`config.mk`:
```
export PLATFORM = asap7
export DESIGN_NAME = secure_store
export DESIGN_NICKNAME = d
export VERILOG_FILES = /design/src/rtl/secure_store.sv
export SDC_FILE = /design/constraint.sdc
export NUM_CORES = 1
export LEC_CHECK = 0
export ABC_AREA = 0
export BUFFER_PORTS_ARGS = -buffer_cell BUFx4_ASAP7_75t_R
export CAP_MARGIN = 15
export CORE_MARGIN = 0.5
export CORE_UTILIZATION = 45
export CORNER = BC
export DETAILED_ROUTE_END_ITERATION = 10
export SYNTH_ARGS = -nofsm -noshare
export SYNTH_HDL_FRONTEND = slang
export SYNTH_SLANG_ARGS = --single-unit
```
`constraint.sdc`:
```
# times in ps, capacitances in fF
create_clock -name clk -period 380 [get_ports clk]
set_input_delay 114 -clock clk [delete_from_list [all_inputs] [get_ports clk]]
set_output_delay 114 -clock clk [all_outputs]
set_load 2 [all_outputs]
```
`src/rtl/secure_store.sv`:
```
// secure_store: keyed register-file store for encoded words from the security block.
// Every write and read must present the access key. Consecutive bad-key accesses
// are counted; reaching MAX_FAIL locks the store for LOCK_CYCLES cycles, during
// which writes are back-pressured and reads are answered with an error pulse.
module secure_store #(
    parameter int          DEPTH       = 8,
    parameter int          ADDR_W      = 3,
    parameter logic [15:0] KEY         = 16'h0032,
    parameter int          MAX_FAIL    = 3,
    parameter int          LOCK_CYCLES = 16
) (
    input  logic              clk,
    input  logic              rst,
    input  logic              wr_valid,
    output logic              wr_ready,
    input  logic [ADDR_W-1:0] wr_addr,
    input  logic [31:0]       wr_data,
    input  logic [15:0]       wr_key,
    output logic              wr_err,
    input  logic              rd_valid,
    input  logic [ADDR_W-1:0] rd_addr,
    input  logic [15:0]       rd_key,
    output logic              rd_data_valid,
    output logic [31:0]       rd_data,
    output logic              rd_err,
    output logic              locked,
    output logic [2:0]        fail_count
);

    // The lock counter only ever holds LOCK_CYCLES-1 down to 0.
    localparam int              CNT_W     = (LOCK_CYCLES > 1) ? $clog2(LOCK_CYCLES) : 1;
    localparam logic [CNT_W-1:0] LOCK_LOAD = CNT_W'(LOCK_CYCLES - 1);
    localparam logic [2:0]      MAX_FAIL3 = 3'(MAX_FAIL);
    localparam logic [3:0]      MAX_FAIL4 = 4'(MAX_FAIL);

    typedef enum logic {
        ST_OPEN   = 1'b0,
        ST_LOCKED = 1'b1
    } state_t;

    state_t             state;
    state_t             state_next;
    logic [2:0]         fail_next;
    logic [CNT_W-1:0]   lock_cnt;
    logic [CNT_W-1:0]   lock_cnt_next;

    logic [31:0]        mem [DEPTH];

    logic               wr_fire;
    logic               wr_good;
    logic               wr_bad;
    logic               rd_good;
    logic               rd_bad;
    logic               rd_blocked;
    logic               any_good;
    logic [1:0]         failures;
    logic [3:0]         fail_sum;

    // Classify this cycle's accesses; reads while locked are refused but not counted.
    always_comb begin
        wr_fire    = wr_valid && wr_ready;
        wr_good    = wr_fire && (wr_key == KEY);
        wr_bad     = wr_fire && (wr_key != KEY);
        rd_good    = rd_valid && !locked && (rd_key == KEY);
        rd_bad     = rd_valid && !locked && (rd_key != KEY);
        rd_blocked = rd_valid && locked;
        any_good   = wr_good || rd_good;
        failures   = {1'b0, wr_bad} + {1'b0, rd_bad};
        fail_sum   = {1'b0, fail_count} + {2'b00, failures};
    end

    // FSM outputs depend only on the state so they change on the state edge.
    always_comb begin
        locked   = (state == ST_LOCKED);
        wr_ready = (state != ST_LOCKED);
    end

    // Next-state logic: saturating failure count, lock entry and timed lock exit.
    always_comb begin
        state_next    = state;
        fail_next     = fail_count;
        lock_cnt_next = lock_cnt;
        case (state)
            ST_OPEN: begin
                if (failures != 2'd0) begin
                    fail_next = (fail_sum >= MAX_FAIL4) ? MAX_FAIL3 : fail_sum[2:0];
                end else if (any_good) begin
                    fail_next = 3'd0;
                end
                if (fail_next == MAX_FAIL3) begin
                    state_next    = ST_LOCKED;
                    lock_cnt_next = LOCK_LOAD;
                end
            end
            ST_LOCKED: begin
                if (lock_cnt == '0) begin
                    state_next = ST_OPEN;
                    fail_next  = 3'd0;
                end else begin
                    lock_cnt_next = lock_cnt - CNT_W'(1);
                end
            end
            default: begin
                state_next    = ST_OPEN;
                fail_next     = 3'd0;
                lock_cnt_next = '0;
            end
        endcase
    end

    // State, failure count and lock counter registers.
    always_ff @(posedge clk) begin
        if (rst) begin
            state      <= ST_OPEN;
            fail_count <= 3'd0;
            lock_cnt   <= '0;
        end else begin
            state      <= state_next;
            fail_count <= fail_next;
            lock_cnt   <= lock_cnt_next;
        end
    end

    // Storage and one-cycle read/error responses; the read samples the old word
    // when a write hits the same address in the same cycle.
    always_ff @(posedge clk) begin
        if (rst) begin
            for (int i = 0; i < DEPTH; i++) begin
                mem[i] <= '0;
            end
            rd_data       <= '0;
            rd_data_valid <= 1'b0;
            rd_err        <= 1'b0;
            wr_err        <= 1'b0;
        end else begin
            wr_err        <= wr_bad;
            rd_err        <= rd_bad || rd_blocked;
            rd_data_valid <= rd_good;
            if (rd_good) begin
                rd_data <= mem[rd_addr];
            end
            if (wr_good) begin
                mem[wr_addr] <= wr_data;
            end
        end
    end

endmodule

```
==> impl_metrics.ini, run 1 <==
[clock_network]
path_clk_slew_ps = 18
cts_buffers = 17
cts-hold-fix-buffers = 0
cts_buffer_depth = 3
clk_latency_ps = 66
cts_sinks = 299
cts_resized = 0
cts_setup_buffers = 0
cts_max_level = 1
cts_tree = built
cts_root_buf = BUFx8

[critical_path]
r2r_end = mem[1][15]$_SDFFCE_PN0P_
path_class = in2reg
crit_path_end_kind = flip-flop
reg2reg_depth = 6
path_max_fanout = 34
cpMaxStageDelayCell = OR5x1
crit_path_end = mem[1][5]$_SDFFCE_PN0P_
r2r_setup_slack_ps = 126
required_ps = 440
cp_cell_sequence = BUFx4 > OR4x1 > OR5x1 > OR4x1 > OR4x1 > OR2x6 > BUFx6f > OA211x2 > AO21x1
max_stage_delay_ps = 36
startpoint = wr_key[0]
cpMostUsedCell = OR4x1
critPathArrivalTime_ps = 387
r2r-start = locked$_SDFF_PP0_
start_kind = primary input

[floorplan]
core_sq_um = 470
fp-row-count = 80
die_area_sq_um = 522
die_w_um = 22.9
die_h_um = 22.9
start_util = 0.457
io_pins = 114

[sta]
worstMarginPinSlew_ps = 121
maxSlewHeadroom = 0.621
fmax_ghz = 3.05
finalMaxSlewViolations = 0
setup_viol = 0
period_share = 0.862
hold_viol = 0
fin_crit_ps = 328
rsz0062_at_grt = no
whs_ps = 45.2
skew_ps = 5.97

[synth]
ys.flop_type = DFFHQNx1
ys_ff_latch = 299
post-synth-top-area-cell = DFFHQNx1
synth.most_common_cell = OA211x2
seq_area_frac_synth = 0.406
synth_common_cells = 386 x OA211x2, 306 x INVx1, 299 x DFFHQNx1, 290 x AO21x1, 167 x NAND2x1
synth.avg_cell_area_sq_um = 0.121
synth_area_sq_um = 215
synth_top_area_share = 0.406
postSynthCellCount = 1772
synth_warnings = 1
synth_area_leaders = DFFHQNx1 41%, OA211x2 21%, AO21x1 12%
mappedNetlistNets = 1846
netlist-cell-type-count = 28
async_flop_share = 0

[power_and_ir_drop]
ir_worst_vdd_mv = 6.88
p_total_mw = 2.41
pwr_density_cell_nw_per_um2 = 10400
leakage_nw = 169

[drt]
vias_per_cell = 8.18
drtIter0Drc = 443
drc_errors = 0
routed-wl-m3_um = 2530
avgRoutedWirePerCell_um = 2.66
firstDrtPassIters = 4
num_vias = 16133
dr_wl_m4_um = 493
wl_m2_um = 2150
postRouteAntennaNets = 0
drt-total-wl_um = 5250

[cells_and_area]
fin_util = 0.493
fillerInstances = 2586
n_antenna_cell = 0
drive_gt1_frac = 0.344
finalNonFillerCells = 1973
fin_nets = 1878
syn2layout_area_growth_pct = 7.80

[run_status]
status = completed

[global_route]
grt_overflow = 0
grt_pass1_wl_um = 7940
first_global_vias = 14175
grt_use_total = 0.118
grt_max_degree = 67

[placement]
io_buffers = 113
place_congestion = 0.555
hpwl_um = 3250
dp_cells = 1945

[run]
cap_viol_max_count = 0

[worst_hold_path]
hp-class = reg2reg
registers in the layout (all words and copies together) (netlist names):
| name | cells |
|---|---|
| rd_data | 32 |
| mem | 256 |
| fail_count | 3 |
| rd_data_valid | 1 |
| rd_err | 1 |
| lock_cnt | 4 |
| locked | 1 |
| wr_err | 1 |
how the worst min path moves through the flow:
stage	startpoint	endpoint	slack (ps)	depth (start not counted)
finish	rd_data[8]$_SDFFE_PP0P_	rd_data[8]$_SDFFE_PP0P_	45	2
global route	rd_data[25]$_SDFFE_PP0P_	rd_data[25]$_SDFFE_PP0P_	47	2
CTS	lock_cnt[2]$_SDFFE_PP0P_	lock_cnt[2]$_SDFFE_PP0P_	45	1
detailed placement	lock_cnt[2]$_SDFFE_PP0P_	lock_cnt[2]$_SDFFE_PP0P_	45	1
global placement	lock_cnt[2]$_SDFFE_PP0P_	lock_cnt[2]$_SDFFE_PP0P_	44	1
floorplan	lock_cnt[2]$_SDFFE_PP0P_	lock_cnt[2]$_SDFFE_PP0P_	42	1
cells by family (layout without fill, tap and decap cells):
kind of cell	count (synthesis)	count (layout)	synth area share
AND/OR/NAND/NOR	305	305	0.129
AO/OA/AOI/OAI	690	690	0.336
XOR/XNOR	2	2	0.00149
adder cells (fa/ha/maj)	1	1	0.000611
buffers and inverters	475	516	0.128
flip-flops	299	299	0.406
per-layer routing:
metal  global-route usage  vias to the layer above  share of wire
M1                      -                     6133              -
M3                  0.237                      902           0.48
M6                      0                        0              0
M4                 0.0272                       90          0.094
M2                  0.296                     9008           0.41
M7                      0                        -              0
M5                 0.0138                        0          0.016
critical path, delay by kind of cell:
kind | cells | cell delay, ps
AOI/OAI and AO/OA | 2 | 45
and+or+nand+nor | 5 | 148
buffers and inverters | 2 | 46
power by group:
group	switching (mW)	leakage, nW	internal [mW]
combinational	0.165	114	0.140
sequential	0.0175	49.3	1.21
clock	0.422	6.19	0.459
total	0.604	169	1.81
stage by stage:
step / area [sq um] / worst slack, ps / setup TNS, ps
2_1_floorplan: 215 / 39.0 / 0
3_3_place_gp: 225 / -1.15 / -2.71
3_5_place_dp: 225 / -0.616 / -0.616
4_1_cts: 232 / 67.5 / 0
5_1_grt: 232 / 53.9 / 0
6_report: 232 / 52.3 / 0
cell type report:
type	instances	area, sq um	area share
inverter	306	13.4	0.0579
timing repair buffer	182	19.7	0.0852
clock inverter	1	0.0729	0.000315
tap	160	4.67	0.0201
multi-input combinational	998	100	0.433
sequential	299	87.2	0.376
clock buffer	27	6.36	0.0274
cells in the final DEF, fill, tap and decap left out, drive strengths merged:
master / netlist / final
MAJ: 1 / 1
AND3: 34 / 34
INV: 306 / 307
AO21: 290 / 290
OAI22: 1 / 1
OR5: 5 / 5
OA211: 386 / 386
OR2: 5 / 5
AOI21: 1 / 1
OA21: 6 / 6
BUF: 169 / 209
AO32: 1 / 1
OAI21: 3 / 3
AND4: 2 / 2
AOI221: 2 / 2
XNOR2: 1 / 1
OR4: 8 / 8
OR3: 68 / 68
NAND2: 167 / 167
DFFHQN: 299 / 299
NOR2: 12 / 12
XOR2: 1 / 1
AND2: 4 / 4
Power figures use the tool's default switching activity.
==> run 2: changes to the inputs <==
CELL_PAD_IN_SITES_DETAIL_PLACEMENT = 0   (was unset)
CELL_PAD_IN_SITES_GLOBAL_PLACEMENT = 1   (was unset)
CORE_MARGIN = 1   (was 0.5)
PLACE_DENSITY_LB_ADDON = 0.1   (was unset)
REMOVE_ABC_BUFFERS = 1   (was unset)
==> impl_metrics.ini, run 2 (synthesis gave the netlist of run 1 again) <==
[drt]
num_vias = 16192
drt-total-wl_um = 5220
vias_per_cell = 8.21
drtIter0Drc = 374
drc_errors = 0
postRouteAntennaNets = 0
firstDrtPassIters = 4
avgRoutedWirePerCell_um = 2.64

[critical_path]
path_max_fanout = 37
r2r_setup_slack_ps = 135
crit_path_end_kind = flip-flop
cpMaxStageDelayCell = OR5x1
start_kind = primary input
critPathArrivalTime_ps = 376
cpLargestDelayFamily = simple AND/OR/NAND/NOR gates
path_class = in2reg
required_ps = 441
crit_buf_inv = 2
max_stage_delay_ps = 36
cpMostUsedCell = OR4x1
cp_cell_sequence = BUFx4 > OR4x1 > OR5x1 > OR4x1 > OR4x1 > OR2x6 > BUFx6f > OA211x2 > AO21x1

[sta]
finalMaxSlewViolations = 0
fmax_ghz = 3.18
maxSlewHeadroom = 0.538
hold_viol = 0
setup_viol = 0
skew_ps = 6.55
period_share = 0.829
finalWorstSetupSlack_ps = 65.1
worstMarginPinSlew_ps = 148
fin_crit_ps = 315
setup_tns_ps = 0
rsz0062_at_grt = no

[power_and_ir_drop]
leakage_nw = 171
ir_worst_vdd_mv = 6.18
pwr_density_cell_nw_per_um2 = 11100
p_total_mw = 2.60

[clock_network]
cts_setup_buffers = 0
cts-hold-fix-buffers = 0
cts_tree = built
cts_buffers = 18
cts_resized = 0
cts_buffer_depth = 3
cts_root_buf = BUFx8
cts_max_level = 1
cts_sinks = 299
path_clk_slew_ps = 13
clk_latency_ps = 68

[global_route]
grt_max_degree = 65
grt_overflow = 0
grt_pass1_wl_um = 7900
grt_use_total = 0.108
first_global_vias = 14322

[cells_and_area]
largest_register_ffs = 256
fin_util = 0.495
top_register = mem
drive_gt1_frac = 0.344
final_common_cell = OA211x2
largestRegisters = mem: 256 flops, rd_data: 32 flops, lock_cnt: 4 flops
final_cell_mix = 386 x OA211x2, 305 x INVx1, 299 x DFFHQNx1
syn2layout_area_growth_pct = 8.57
fin_nets = 1874
n_antenna_cell = 0

[floorplan]
fp-row-count = 80
die_h_um = 23.9
io_pins = 114
die_area_sq_um = 569
start_util = 0.456
die_w_um = 23.9
core_sq_um = 471

[placement]
place_congestion = 0.547
io_buffers = 113
dpl_worst_slack_ps = 8.24
hpwl_um = 3070

[run_status]
status = completed

[worst_hold_path]
hp-class = reg2reg

[run]
cap_viol_max_count = 0
run 2: cell count changes in the layout (fill, tap and decap cells not counted):
cell	before	now
BUFx4f	3	2
BUFx3	32	30
BUFx24	0	2
BUFx16f	14	16
BUFx2	4	2
BUFx12	3	6
BUFx6f	37	34
CKINVDCx8	0	1
NAND2x2	0	1
INVx3	2	1
NAND2x1	167	166
run 2: final timing paths:
kind / cells past startpoint / start / to
worst max register to register: 6 / locked$_SDFF_PP0_ / mem[0][4]$_SDFFCE_PN0P_
worst min register to register: 1 / lock_cnt[2]$_SDFFE_PP0P_ / lock_cnt[2]$_SDFFE_PP0P_
worst max-delay path: 9 / wr_key[0] / mem[0][4]$_SDFFCE_PN0P_
worst min-delay path: 1 / lock_cnt[2]$_SDFFE_PP0P_ / lock_cnt[2]$_SDFFE_PP0P_
run 2: through the flow:
step           instances  hold WS, ps  area [sq um]
3_5_place_dp        1940         44.6           225
4_1_cts             1972         45.4           233
6_report            1972         45.3           233
5_1_grt             1972         46.6           233
3_3_place_gp        1940         43.8           225
2_1_floorplan       1603         42.0           201
run 2: layout make-up:
type	instances	area, sq um
sequential	299	87.2
inverter	306	13.4
fill	2479	238
clock buffer	31	8.31
tap	160	4.67
multi-input combinational	998	100
timing repair buffer	177	19.1
clock inverter	1	0.321
run 2: per-layer routing:
layer  track usage  vias up  wire length [um]  share of wire
M3           0.216      894              2460           0.47
M2           0.277     9100              2220           0.43
M6               0        0                 0              0
M4          0.0193       70               450          0.086
M5          0.0143        0                85          0.016
M1               -     6128                 -              -
M7               0        -                 0              0
run 2: power by group:
group	switching [mW]	leakage [nW]	internal (mW)	total, mW
registers	0.0179	49.3	1.21	1.23
clock network	0.447	8.36	0.618	1.07
logic	0.165	113	0.141	0.306
==> run 3: changes to the inputs <==
clock period = 310 ps   (was 380 ps; I/O delays follow)
==> impl_metrics.ini, run 3 (synthesis gave the netlist of run 1 again) <==
[critical_path]
start_kind = flip-flop
cpMaxStageDelayCell = DFFHQNx1
max_stage_delay_ps = 59
worstSetupPathDepth = 2
path_max_fanout = 9
critPathArrivalTime_ps = 197
crit_path_end = locked
crit_buf_inv = 2
cp_cell_sequence = INVx1 > BUFx4
r2r_end = mem[0][2]$_SDFFCE_PN0P_
r2r_setup_slack_ps = 78
path_class = reg2out
cpLargestDelayFamily = buffers and inverters
required_ps = 217
reg2reg_depth = 6
r2r-start = locked$_SDFF_PP0_
crit_path_end_kind = output port
startpoint = locked$_SDFF_PP0_

[sta]
hold_viol = 0
rsz0062_at_grt = no
maxSlewHeadroom = 0.665
period_share = 0.935
finalMaxSlewViolations = 0
finalWorstSetupSlack_ps = 20.1
worstMarginPinSlew_ps = 107
fin_crit_ps = 290
setup_viol = 0
fmax_ghz = 3.45
skew_ps = 6.72
whs_ps = 44.1

[floorplan]
die_w_um = 23.9
die_h_um = 23.9
io_pins = 114
start_util = 0.456
core_sq_um = 471
die_area_sq_um = 569
fp-row-count = 80

[clock_network]
cts-hold-fix-buffers = 0
cts_setup_buffers = 0
path_clk_slew_ps = 14
cts_buffers = 18
cts_buffer_depth = 3
cts_resized = 0
clk_latency_ps = 68
cts_max_level = 1
cts_tree = built
cts_root_buf = BUFx8
cts_sinks = 299

[power_and_ir_drop]
pwr_density_cell_nw_per_um2 = 13000
leakage_nw = 174
ir_worst_vdd_mv = 7.59

[global_route]
grt_max_degree = 71
grt_pass1_wl_um = 7950
grt_use_total = 0.108
grt_overflow = 0
first_global_vias = 14340

[placement]
place_congestion = 0.553
dp_cells = 1967
dpl-instance-area_sq_um = 228
hpwl_um = 3330
io_buffers = 113
dpl_worst_slack_ps = -37.1

[run_status]
status = completed

[drt]
num_vias = 16234
vias_per_cell = 8.13
postRouteAntennaNets = 0
drc_errors = 0
drtIter0Drc = 383
avgRoutedWirePerCell_um = 2.62
firstDrtPassIters = 4
drt-total-wl_um = 5240

[cells_and_area]
final_cell_area_sq_um = 236
finalNonFillerCells = 1998
final_cell_mix = 386 x OA211x2, 305 x INVx1, 299 x DFFHQNx1
fillerInstances = 2589
fin_util = 0.500
largestRegisters = mem: 256 flops, rd_data: 32 flops, lock_cnt: 4 flops
fin_nets = 1901
top_register = mem
n_antenna_cell = 0
final_common_cell = OA211x2
largest_register_ffs = 256
syn2layout_area_growth_pct = 9.75
drive_gt1_frac = 0.354

[run]
cap_viol_max_count = 0

[worst_hold_path]
hp-class = in2reg
[run 3: cell count changes in the layout (fill, tap and decap cells not counted)]
cell / previous run / this run
BUFx12: 6 / 2
INVx5: 0 / 1
CKINVDCx12: 0 / 1
INVx3: 1 / 3
BUFx6f: 34 / 48
CKINVDCx8: 1 / 0
BUFx2: 2 / 3
BUFx3: 30 / 42
[run 3: worst min path at each step]
stage | endpoint | from | slack, ps | cells after the start
after CTS | locked$_SDFF_PP0_ | rst | 42 | 2
after floorplan | lock_cnt[2]$_SDFFE_PP0P_ | lock_cnt[2]$_SDFFE_PP0P_ | 42 | 1
after global routing | rd_data_valid$_SDFF_PP0_ | rst | 41 | 2
final | rd_data_valid$_SDFF_PP0_ | rst | 44 | 2
after global placement | lock_cnt[2]$_SDFFE_PP0P_ | lock_cnt[2]$_SDFFE_PP0P_ | 44 | 1
after detailed placement | lock_cnt[2]$_SDFFE_PP0P_ | lock_cnt[2]$_SDFFE_PP0P_ | 44 | 1
[run 3: layout make-up]
cell class	instances	area [sq um]	area share
clock buffer	27	7.01	0.0297
clock inverter	4	0.627	0.00266
inverter	306	13.4	0.0569
multi-input combinational	998	100	0.425
sequential	299	87.2	0.370
tap	160	4.67	0.0198
timing repair buffer	204	22.7	0.0961
[run 3: power breakdown]
part	switching [mW]	total [mW]	internal (mW)
Sequential	0.0210	1.50	1.48
Combinational	0.204	0.382	0.177
Clock	0.553	1.19	0.641
Total	0.778	3.08	2.30
[run 3: per-layer routing]
| layer | GRT usage | share of wire | wire [um] | vias up |
|---|---|---|---|---|
| M3 | 0.215 | 0.47 | 2460 | 834 |
| M2 | 0.280 | 0.43 | 2250 | 9137 |
| M5 | 0.0122 | 0.017 | 87 | 0 |
| M1 | - | - | - | 6181 |
| M7 | 0 | 0 | 0 | - |
| M4 | 0.0211 | 0.086 | 450 | 82 |
| M6 | 0 | 0 | 0 | 0 |
[run 3: metrics by stage]
stage                     TNS [ps]  power, mW
after floorplan             -78919       1.77
after global placement       -7912       1.93
after detailed placement     -8151       1.93
after CTS                        0       3.09
after global routing             0       3.14
final                            0       3.08
